## config.mk

```make
export PLATFORM = ihp-sg13g2
export DESIGN_NAME = wb_port_arbiter
export DESIGN_NICKNAME = d
export VERILOG_FILES = /design/src/rtl/wb_pkg.sv /design/src/rtl/wb_starve_counter.sv /design/src/rtl/wb_port_arbiter.sv
export SDC_FILE = /design/constraint.sdc
export NUM_CORES = 1
export LEC_CHECK = 0
export ABC_AREA = 1
export BUFFER_PORTS_ARGS = -buffer_cell sg13g2_buf_2
export CAP_MARGIN = 20
export CORE_AREA = 20 20 89 125
export CTS_CLUSTER_DIAMETER = 200
export CTS_CLUSTER_SIZE = 4
export DETAILED_ROUTE_END_ITERATION = 10
export DIE_AREA = 0 0 109 145
export HOLD_SLACK_MARGIN = 0.12
export MAX_ROUTING_LAYER = Metal4
export PLACE_DENSITY = 0.74
export REMOVE_ABC_BUFFERS = 1
export SYNTH_ARGS = -nofsm -noshare
export SYNTH_HDL_FRONTEND = slang
export SYNTH_HIERARCHICAL = 1
export SYNTH_SLANG_ARGS = --single-unit
```

## constraint.sdc

```tcl
create_clock -name clk -period 2 [get_ports clk]
set_input_delay 0.4 -clock clk [delete_from_list [all_inputs] [get_ports clk]]
set_output_delay 0.4 -clock clk [all_outputs]
set_load 0.01 [all_outputs]
```

## src/rtl/wb_pkg.sv

```systemverilog
// rtl/wb_pkg.sv - shared widths and writeback mux select encodings
package wb_pkg;

    localparam int WB_DATA_W = 16;
    localparam int WB_ADDR_W = 4;
    localparam int WB_CNT_W  = 4;

    localparam logic WB_SEL_ALU = 1'b0;
    localparam logic WB_SEL_MEM = 1'b1;

endpackage

```

## src/rtl/wb_starve_counter.sv

```systemverilog
// rtl/wb_starve_counter.sv - saturating lost-contention counter with clear/hold and limit flag
module wb_starve_counter
    import wb_pkg::*;
#(
    parameter int LIMIT = 3
) (
    input  logic i_clk,
    input  logic i_rst,
    input  logic i_inc,
    input  logic i_clr,
    output logic o_at_limit
);

    localparam logic [WB_CNT_W-1:0] LIMIT_C = WB_CNT_W'(LIMIT);

    logic [WB_CNT_W-1:0] r_count;

    // Clear beats increment; neither asserted means hold (used during stalls).
    always_ff @(posedge i_clk) begin
        if (i_rst) begin
            r_count <= '0;
        end else if (i_clr) begin
            r_count <= '0;
        end else if (i_inc && (r_count != LIMIT_C)) begin
            r_count <= r_count + 1'b1;
        end
    end

    assign o_at_limit = (r_count == LIMIT_C);

endmodule

```

## src/rtl/wb_port_arbiter.sv

```systemverilog
// rtl/wb_port_arbiter.sv - two-requester register-file writeback arbiter with starvation guard
// Optional round-robin default policy: WB_PORT_ARBITER_ROUND_ROBIN_EN
module wb_port_arbiter
    import wb_pkg::*;
#(
    parameter int DATA_W       = WB_DATA_W,
    parameter int ADDR_W       = WB_ADDR_W,
    parameter int STARVE_LIMIT = 3,
    parameter int R0_ZERO      = 1
) (
    input  logic              clk,
    input  logic              rst,
    input  logic              req0_valid,
    input  logic [ADDR_W-1:0] req0_addr,
    input  logic [DATA_W-1:0] req0_data,
    output logic              req0_ready,
    input  logic              req1_valid,
    input  logic [ADDR_W-1:0] req1_addr,
    input  logic [DATA_W-1:0] req1_data,
    output logic              req1_ready,
    input  logic              wb_stall,
    output logic              wb_sel,
    output logic              wb_en,
    output logic [ADDR_W-1:0] wb_addr,
    output logic [DATA_W-1:0] wb_data
);

    logic              w_active;
    logic              w_starve0;
    logic              w_starve1;
    logic              w_default_mem;
    logic              w_grant0;
    logic              w_grant1;
    logic              w_xfer;
    logic              w_sel_next;
    logic [ADDR_W-1:0] w_addr_next;
    logic [DATA_W-1:0] w_data_next;
    logic              w_write_zero;
    logic              w_inc0;
    logic              w_clr0;
    logic              w_inc1;
    logic              w_clr1;

    logic              r_wb_en;
    logic              r_wb_sel;
    logic [ADDR_W-1:0] r_wb_addr;
    logic [DATA_W-1:0] r_wb_data;

    assign w_active = !rst && !wb_stall;

`ifdef WB_PORT_ARBITER_ROUND_ROBIN_EN
    logic r_last_grant;

    always_ff @(posedge clk) begin
        if (rst) begin
            r_last_grant <= WB_SEL_ALU;
        end else if (w_xfer) begin
            r_last_grant <= w_sel_next;
        end
    end

    // Favour whichever requester did not win last; reset value hands req1 the first contention.
    assign w_default_mem = (r_last_grant == WB_SEL_ALU);
`else
    assign w_default_mem = 1'b1;
`endif

    always_comb begin
        w_grant0 = 1'b0;
        w_grant1 = 1'b0;
        if (w_active) begin
            if (req0_valid && req1_valid) begin
                if (w_starve1) begin
                    w_grant1 = 1'b1;
                end else if (w_starve0) begin
                    w_grant0 = 1'b1;
                end else if (w_default_mem) begin
                    w_grant1 = 1'b1;
                end else begin
                    w_grant0 = 1'b1;
                end
            end else begin
                w_grant0 = req0_valid;
                w_grant1 = req1_valid;
            end
        end
    end

    assign req0_ready  = w_grant0;
    assign req1_ready  = w_grant1;
    assign w_xfer      = w_grant0 || w_grant1;
    assign w_sel_next  = w_grant1 ? WB_SEL_MEM : WB_SEL_ALU;
    assign w_addr_next = w_grant1 ? req1_addr : req0_addr;
    assign w_data_next = w_grant1 ? req1_data : req0_data;

    // Writes to r0 still complete the handshake so the requester is not blocked.
    assign w_write_zero = (R0_ZERO != 0) && (w_addr_next == '0);

    assign w_inc0 = w_active && req0_valid && w_grant1;
    assign w_clr0 = w_active && (!req0_valid || w_grant0);
    assign w_inc1 = w_active && req1_valid && w_grant0;
    assign w_clr1 = w_active && (!req1_valid || w_grant1);

    wb_starve_counter #(
        .LIMIT (STARVE_LIMIT)
    ) u_starve0 (
        .i_clk      (clk),
        .i_rst      (rst),
        .i_inc      (w_inc0),
        .i_clr      (w_clr0),
        .o_at_limit (w_starve0)
    );

    wb_starve_counter #(
        .LIMIT (STARVE_LIMIT)
    ) u_starve1 (
        .i_clk      (clk),
        .i_rst      (rst),
        .i_inc      (w_inc1),
        .i_clr      (w_clr1),
        .o_at_limit (w_starve1)
    );

    always_ff @(posedge clk) begin
        if (rst) begin
            r_wb_en   <= 1'b0;
            r_wb_sel  <= WB_SEL_ALU;
            r_wb_addr <= '0;
            r_wb_data <= '0;
        end else if (w_xfer) begin
            r_wb_en   <= !w_write_zero;
            r_wb_sel  <= w_sel_next;
            r_wb_addr <= w_addr_next;
            r_wb_data <= w_data_next;
        end else begin
            r_wb_en   <= 1'b0;
        end
    end

    assign wb_en   = r_wb_en;
    assign wb_sel  = r_wb_sel;
    assign wb_addr = r_wb_addr;
    assign wb_data = r_wb_data;

endmodule

```

==> flow_metrics.env, run 1 <==
export IMPL_status="completed"
export IMPL_postCtsSetupBuffers=0
export IMPL_period_share=0.7881
export IMPL_ys_types=22
export IMPL_fin_area_sq_mm=0.004033
export IMPL_die_w_um=109
export IMPL_synth_most_common_cell="o21ai_1"
export IMPL_yosysWarnings=5
export IMPL_viasPerCell=4.899
export IMPL_arrival_ns=1.18
export IMPL_tritoncts="built"
export IMPL_grt_max_degree=9
export IMPL_die_h_um=145
export IMPL_reg2reg_to="wb_data[5]"
export IMPL_cts_root_buf="buf_4"
export IMPL_grt_pass1_wl_um=9950
export IMPL_first_pass_iters=4
export IMPL_area_delta_synth_final_pct=26.31
export IMPL_slowest_stage="nand3_1"
export IMPL_initialDrtViolationCount=70
export IMPL_cts_buffers=9
export IMPL_synth_area_leaders="dfrbpq_1 (46%), o21ai_1 (11%), a21oi_1 (7.1%)"
export IMPL_drive_gt1_frac=0.3386
export IMPL_post_drt_wl_per_cell_um=20.22
export IMPL_netlist_instances=207
export IMPL_startpoint_type="register"
export IMPL_post_route_drc_count=0
export IMPL_path_clk_slew_ns=0.04
export IMPL_hold_viol_final=0
export IMPL_crit_family="simple AND/OR/NAND/NOR gates"
export IMPL_r2r_start="u_starve0/r_count[2]"
export IMPL_grt_pass1_vias=1605
export IMPL_ys_flop_type="dfrbpq_1"
export IMPL_hold_start="u_starve1/r_count[1]"
export IMPL_cp_slowest_stage_delay_ns=0.27
export IMPL_r2r_slack_ns=0.43
export IMPL_holdPathEnd="u_starve1/r_count[1]"
export IMPL_metal4WireLength_um=41
export IMPL_path_max_fanout=7
export IMPL_max_slew_margin=0.8986
export IMPL_wl_metal2_um=3631
export IMPL_path_cells="nor2_2 -> nor2b_1 -> nand3_1 -> nand2_2 -> inv_1 -> buf_2"
export IMPL_synth_area_leader_cell="dfrbpq_1"
export IMPL_rsz0062_at_grt="no"
export IMPL_synth_area_per_cell_sq_um=15.43
export IMPL_drv_cap=0
export IMPL_hp_class="register to register"
export IMPL_cts_sinks=30
export IMPL_ys_ff_latch=30
export IMPL_fin_crit_ns=1.576
export IMPL_design_core_area_sq_mm=0.007005
export IMPL_setup_violations=0
export IMPL_utilization=0.5758
export IMPL_skew_ns=0.004484
export IMPL_tightestPinTransition_ns=0.2543
export IMPL_reg2regPathDepth=9
export IMPL_taps=0
export IMPL_ys_seq_area_frac=0.4602
export IMPL_clk_latency_ns=0.22
export IMPL_clock_path_buffers=2
export IMPL_io_pin_count=69
export IMPL_power_density_mw_per_mm2=322.9
export IMPL_fanout_violations=0
export IMPL_antenna_diode_count=0
export IMPL_nets=361
export IMPL_synth_area_sq_mm=0.003193
export IMPL_row_count=27
export IMPL_post_cts_resized=0
export IMPL_cp_end_kind="output port"
export IMPL_die_area_sq_mm=0.01581
export IMPL_hold_depth=2
export IMPL_postPlaceCellArea_sq_mm=0.003892
export IMPL_fmax_mhz=634.5
export IMPL_num_vias=1548
export IMPL_ir_drop_mv=3.642
export IMPL_slew_viol_final=0
export IMPL_ant_nets=0
export IMPL_io_buffers=68
export IMPL_track_usage=0.08270
export IMPL_wl_um=6389
export IMPL_h_tree_depth=3
export IMPL_critPathBufInv=2
export IMPL_leakage_nw=203.4
export IMPL_initial_core_util=0.4558
export IMPL_overflow=0
export IMPL_synth_common_cells="o21ai_1 (39), dfrbpq_1 (30), a21oi_1 (25)"
export IMPL_path_class="register to output port"
export IMPL_yosysTopAreaCellShare=0.4602
export IMPL_setup_tns_ns=0
export IMPL_cp_data_required_time_ns=1.60
export IMPL_metal3WireLength_um=2716
export IMPL_post_dp_hpwl_um=5291
export IMPL_gp_congestion=0.7170
export IMPL_ctsHoldBuffers=0
export IMPL_antenna_found_initial=0
-- metrics by stage --
step                      power, mW  instances  hold WS, ns  setup WS, ns
final                         1.302        316       0.3047        0.4239
after global routing          1.358        316       0.3268        0.2754
after CTS                     1.312        316       0.3089        0.4061
after detailed placement     0.9990        305       0.2983        0.4235
after global placement       0.9965        305       0.2907        0.4892
after floorplan              0.9292        223       0.2797        0.4965
-- power breakdown --
part | switching (mW) | internal (mW)
clock network | 0.145 | 0.167
registers | 0.00867 | 0.844
logic | 0.0713 | 0.0663
total | 0.225 | 1.08
-- routing by layer --
layer / track usage / part of all wire / vias up
Metal4: 0 / 0.0064 / 0
Metal2: 0.1600 / 0.57 / 651
Metal3: 0.08665 / 0.43 / 11
Metal1: - / - / 886
Metal5: - / 0 / -
-- worst min-delay path: stages, from the launching register on --
cell	delay, ns
dfrbpq_1	0.18
a21oi_1	0.05
nor3_1	0.04
-- logic make-up after synthesis --
family / count (synthesis) / synth area share
other cells: 3 / 0.006818
simple gates: 79 / 0.2477
buf+inv: 31 / 0.1034
compound gates: 64 / 0.1818
flops: 30 / 0.4602
-- state kept, by name, summed over array words and instances, names as in the netlist --
register,count
wb_data,16
u_starve0/r_count,4
u_starve1/r_count,4
wb_addr,4
wb_en,1
wb_sel,1
-- how the worst max path moves through the flow --
| stage | slack (ns) | start | depth (start not counted) | end |
|---|---|---|---|---|
| floorplan | 0.50 | wb_stall | 3 | req1_ready |
| global placement | 0.49 | req0_valid | 8 | wb_data[7] |
| detailed placement | 0.42 | u_starve0/r_count[2] | 9 | wb_data[2] |
| CTS | 0.41 | u_starve0/r_count[2] | 6 | req1_ready |
| global route | 0.28 | u_starve0/r_count[2] | 9 | wb_data[2] |
| finish | 0.42 | u_starve0/r_count[2] | 6 | req1_ready |
-- cells in the final DEF (no fill, tap or decap) --
cell type  count
buf_2         68
nor2b_2        4
buf_1         14
nand2b_1       7
tiehi         30
nor2_2         2
a21oi_1       25
inv_1         21
inv_4          1
buf_4          9
nand3_1        6
nand2b_2      14
nand2_1       12
nor3_2         1
nor2b_1        5
nor3_1         6
nand3b_1       1
nand2_2        8
o21ai_1       39
nor2_1        13
dfrbpq_1      30
-- cell type report --
cell class                 instances  area [sq um]
clock buffer                       9         130.6
multi-input combinational        143          1372
inverter                          20         114.3
timing repair buffer              82         718.5
clock inverter                     2         10.89
tie                               30         217.7
fill                             414          2972
sequential                        30          1470
Note: power is estimated with default switching activity, not from simulation.
==> inputs of run 2 (changes only) <==
--- a/config.mk
+++ b/config.mk
@@ -8,14 +8,14 @@
 export ABC_AREA = 1
 export BUFFER_PORTS_ARGS = -buffer_cell sg13g2_buf_2
 export CAP_MARGIN = 20
-export CORE_AREA = 20 20 89 125
+export CORE_AREA = 20 20 90 127
 export CTS_CLUSTER_DIAMETER = 200
 export CTS_CLUSTER_SIZE = 4
 export DETAILED_ROUTE_END_ITERATION = 10
-export DIE_AREA = 0 0 109 145
+export DIE_AREA = 0 0 110 147
 export HOLD_SLACK_MARGIN = 0.12
 export MAX_ROUTING_LAYER = Metal4
-export PLACE_DENSITY = 0.74
+export PLACE_DENSITY = 0.75
 export REMOVE_ABC_BUFFERS = 1
 export SYNTH_ARGS = -nofsm -noshare
 export SYNTH_HDL_FRONTEND = slang
==> constraint.sdc (replaced) <==
create_clock -name clk -period 1.4 [get_ports clk]
set_input_delay 0.28 -clock clk [delete_from_list [all_inputs] [get_ports clk]]
set_output_delay 0.28 -clock clk [all_outputs]
set_load 0.01 [all_outputs]
==> flow_metrics.env, run 2 (synthesis results as in run 1) <==
export IMPL_status="completed"
export IMPL_cts_root_buf="buf_4"
export IMPL_place_inst=309
export IMPL_gp_congestion=0.6507
export IMPL_wl_um=6492
export IMPL_cp_data_required_time_ns=1.12
export IMPL_skew_ns=0.004999
export IMPL_startpoint_type="register"
export IMPL_first_pass_iters=4
export IMPL_post_route_drc_count=0
export IMPL_cp_end_kind="output port"
export IMPL_tightestPinTransition_ns=0.2021
export IMPL_slew_viol_final=0
export IMPL_final_common_cell="buf_2"
export IMPL_grt_pass1_wl_um=9957
export IMPL_post_drt_wl_per_cell_um=20.10
export IMPL_area_delta_synth_final_pct=29.94
export IMPL_viasPerCell=4.799
export IMPL_path_class="register to output port"
export IMPL_path_clk_slew_ns=0.04
export IMPL_ir_drop_mv=2.952
export IMPL_row_count=27
export IMPL_taps=0
export IMPL_overflow=0
export IMPL_post_dp_hpwl_um=5371
export IMPL_clk_latency_ns=0.22
export IMPL_io_buffers=68
export IMPL_period_share=0.9314
export IMPL_fin_area_sq_mm=0.004150
export IMPL_setup_tns_ns=0
export IMPL_power_density_mw_per_mm2=451.5
export IMPL_drive_gt1_frac=0.3715
export IMPL_largest_reg_flops=16
export IMPL_io_pin_count=69
export IMPL_design_core_area_sq_mm=0.007103
export IMPL_tritoncts="built"
export IMPL_grt_pass1_vias=1583
export IMPL_setup_violations=0
export IMPL_fin_cells=323
export IMPL_hp_class="primary input to register"
export IMPL_initialDrtViolationCount=92
export IMPL_fin_crit_ns=1.304
export IMPL_fanout_violations=0
export IMPL_num_vias=1550
export IMPL_grt_max_degree=9
export IMPL_ant_nets=0
export IMPL_hold_viol_final=0
export IMPL_leakage_nw=204.3
export IMPL_initial_core_util=0.4496
export IMPL_drv_cap=0
export IMPL_postPlaceCellArea_sq_mm=0.003948
export IMPL_die_h_um=147
export IMPL_nets=368
export IMPL_whs_ns=0.2252
export IMPL_cts_sinks=30
export IMPL_h_tree_depth=3
export IMPL_die_w_um=110
export IMPL_antenna_found_initial=0
export IMPL_antenna_diode_count=0
export IMPL_die_area_sq_mm=0.01617
export IMPL_cts_buffers=9
export IMPL_mostFrequentLayoutCells="buf_2 (73), o21ai_1 (39), tiehi (30)"
export IMPL_track_usage=0.08042
export IMPL_path_max_fanout=6
export IMPL_max_slew_margin=0.9194
export IMPL_clock_path_buffers=2
export IMPL_fmax_mhz=766.9
export IMPL_arrival_ns=1.02
-- run 2: metal layers --
metal | wire [um] | track usage | share of wire | vias up
Metal2 | 3699 | 0.1482 | 0.57 | 638
Metal5 | 0 | - | 0 | -
Metal3 | 2747 | 0.08978 | 0.42 | 12
Metal4 | 45 | 0 | 0.0069 | 0
Metal1 | - | - | - | 900
-- run 2: worst paths after layout --
check / start / endpoint / slack [ns] / depth (start not counted)
worst max-delay path: u_starve0/r_count[3] / req1_ready / 0.1 / 6
worst max register to register: u_starve0/r_count[3] / wb_data[11] / 0.13 / 9
worst min-delay path: rst / wb_sel / 0.23 / 2
worst min register to register: wb_sel / wb_sel / 0.30 / 2
-- run 2: final cells by class --
| cell class | instances | area (sq um) |
|---|---|---|
| Timing Repair Buffer | 89 | 818.3 |
| Clock inverter | 2 | 10.89 |
| Inverter | 20 | 114.3 |
| Clock buffer | 9 | 130.6 |
| Multi-Input combinational cell | 143 | 1386 |
| Fill cell | 423 | 2954 |
| Tie cell | 30 | 217.7 |
| Sequential cell | 30 | 1471 |
-- run 2: worst max-delay path, stage by stage, from the launching register on --
cell	delay (ns)
dfrbpq_1	0.20
nor2_2	0.08
nor2b_2	0.14
nand3_1	0.13
nand2_2	0.12
inv_1	0.05
buf_2	0.08
-- run 2: timing repair --
action / in CTS / in global routing
endpoints found under the hold margin: 0 / 0
gates resized for setup: 0 / 6
hold buffers: 0 / 0
cloned: 0 / 0
setup buffers: 1 / 2
endpoints found under the setup margin: 1 / 9
pin swaps: 1 / 1
-- run 2: report_power, final --
part	switching [mW]	total [mW]	internal [mW]
logic	0.105	0.208	0.103
registers	0.0126	1.22	1.21
clock network	0.208	0.447	0.239
-- run 2: metrics by stage --
step	utilization	worst slack [ns]	total power, mW
2_1_floorplan	-	0.01640	1.327
3_3_place_gp	0.5558	0.1310	1.431
3_5_place_dp	0.5558	0.05262	1.434
4_1_cts	0.5768	0.01249	1.885
5_1_grt	0.5842	-0.00007327	1.948
6_report	0.5842	0.09603	1.873
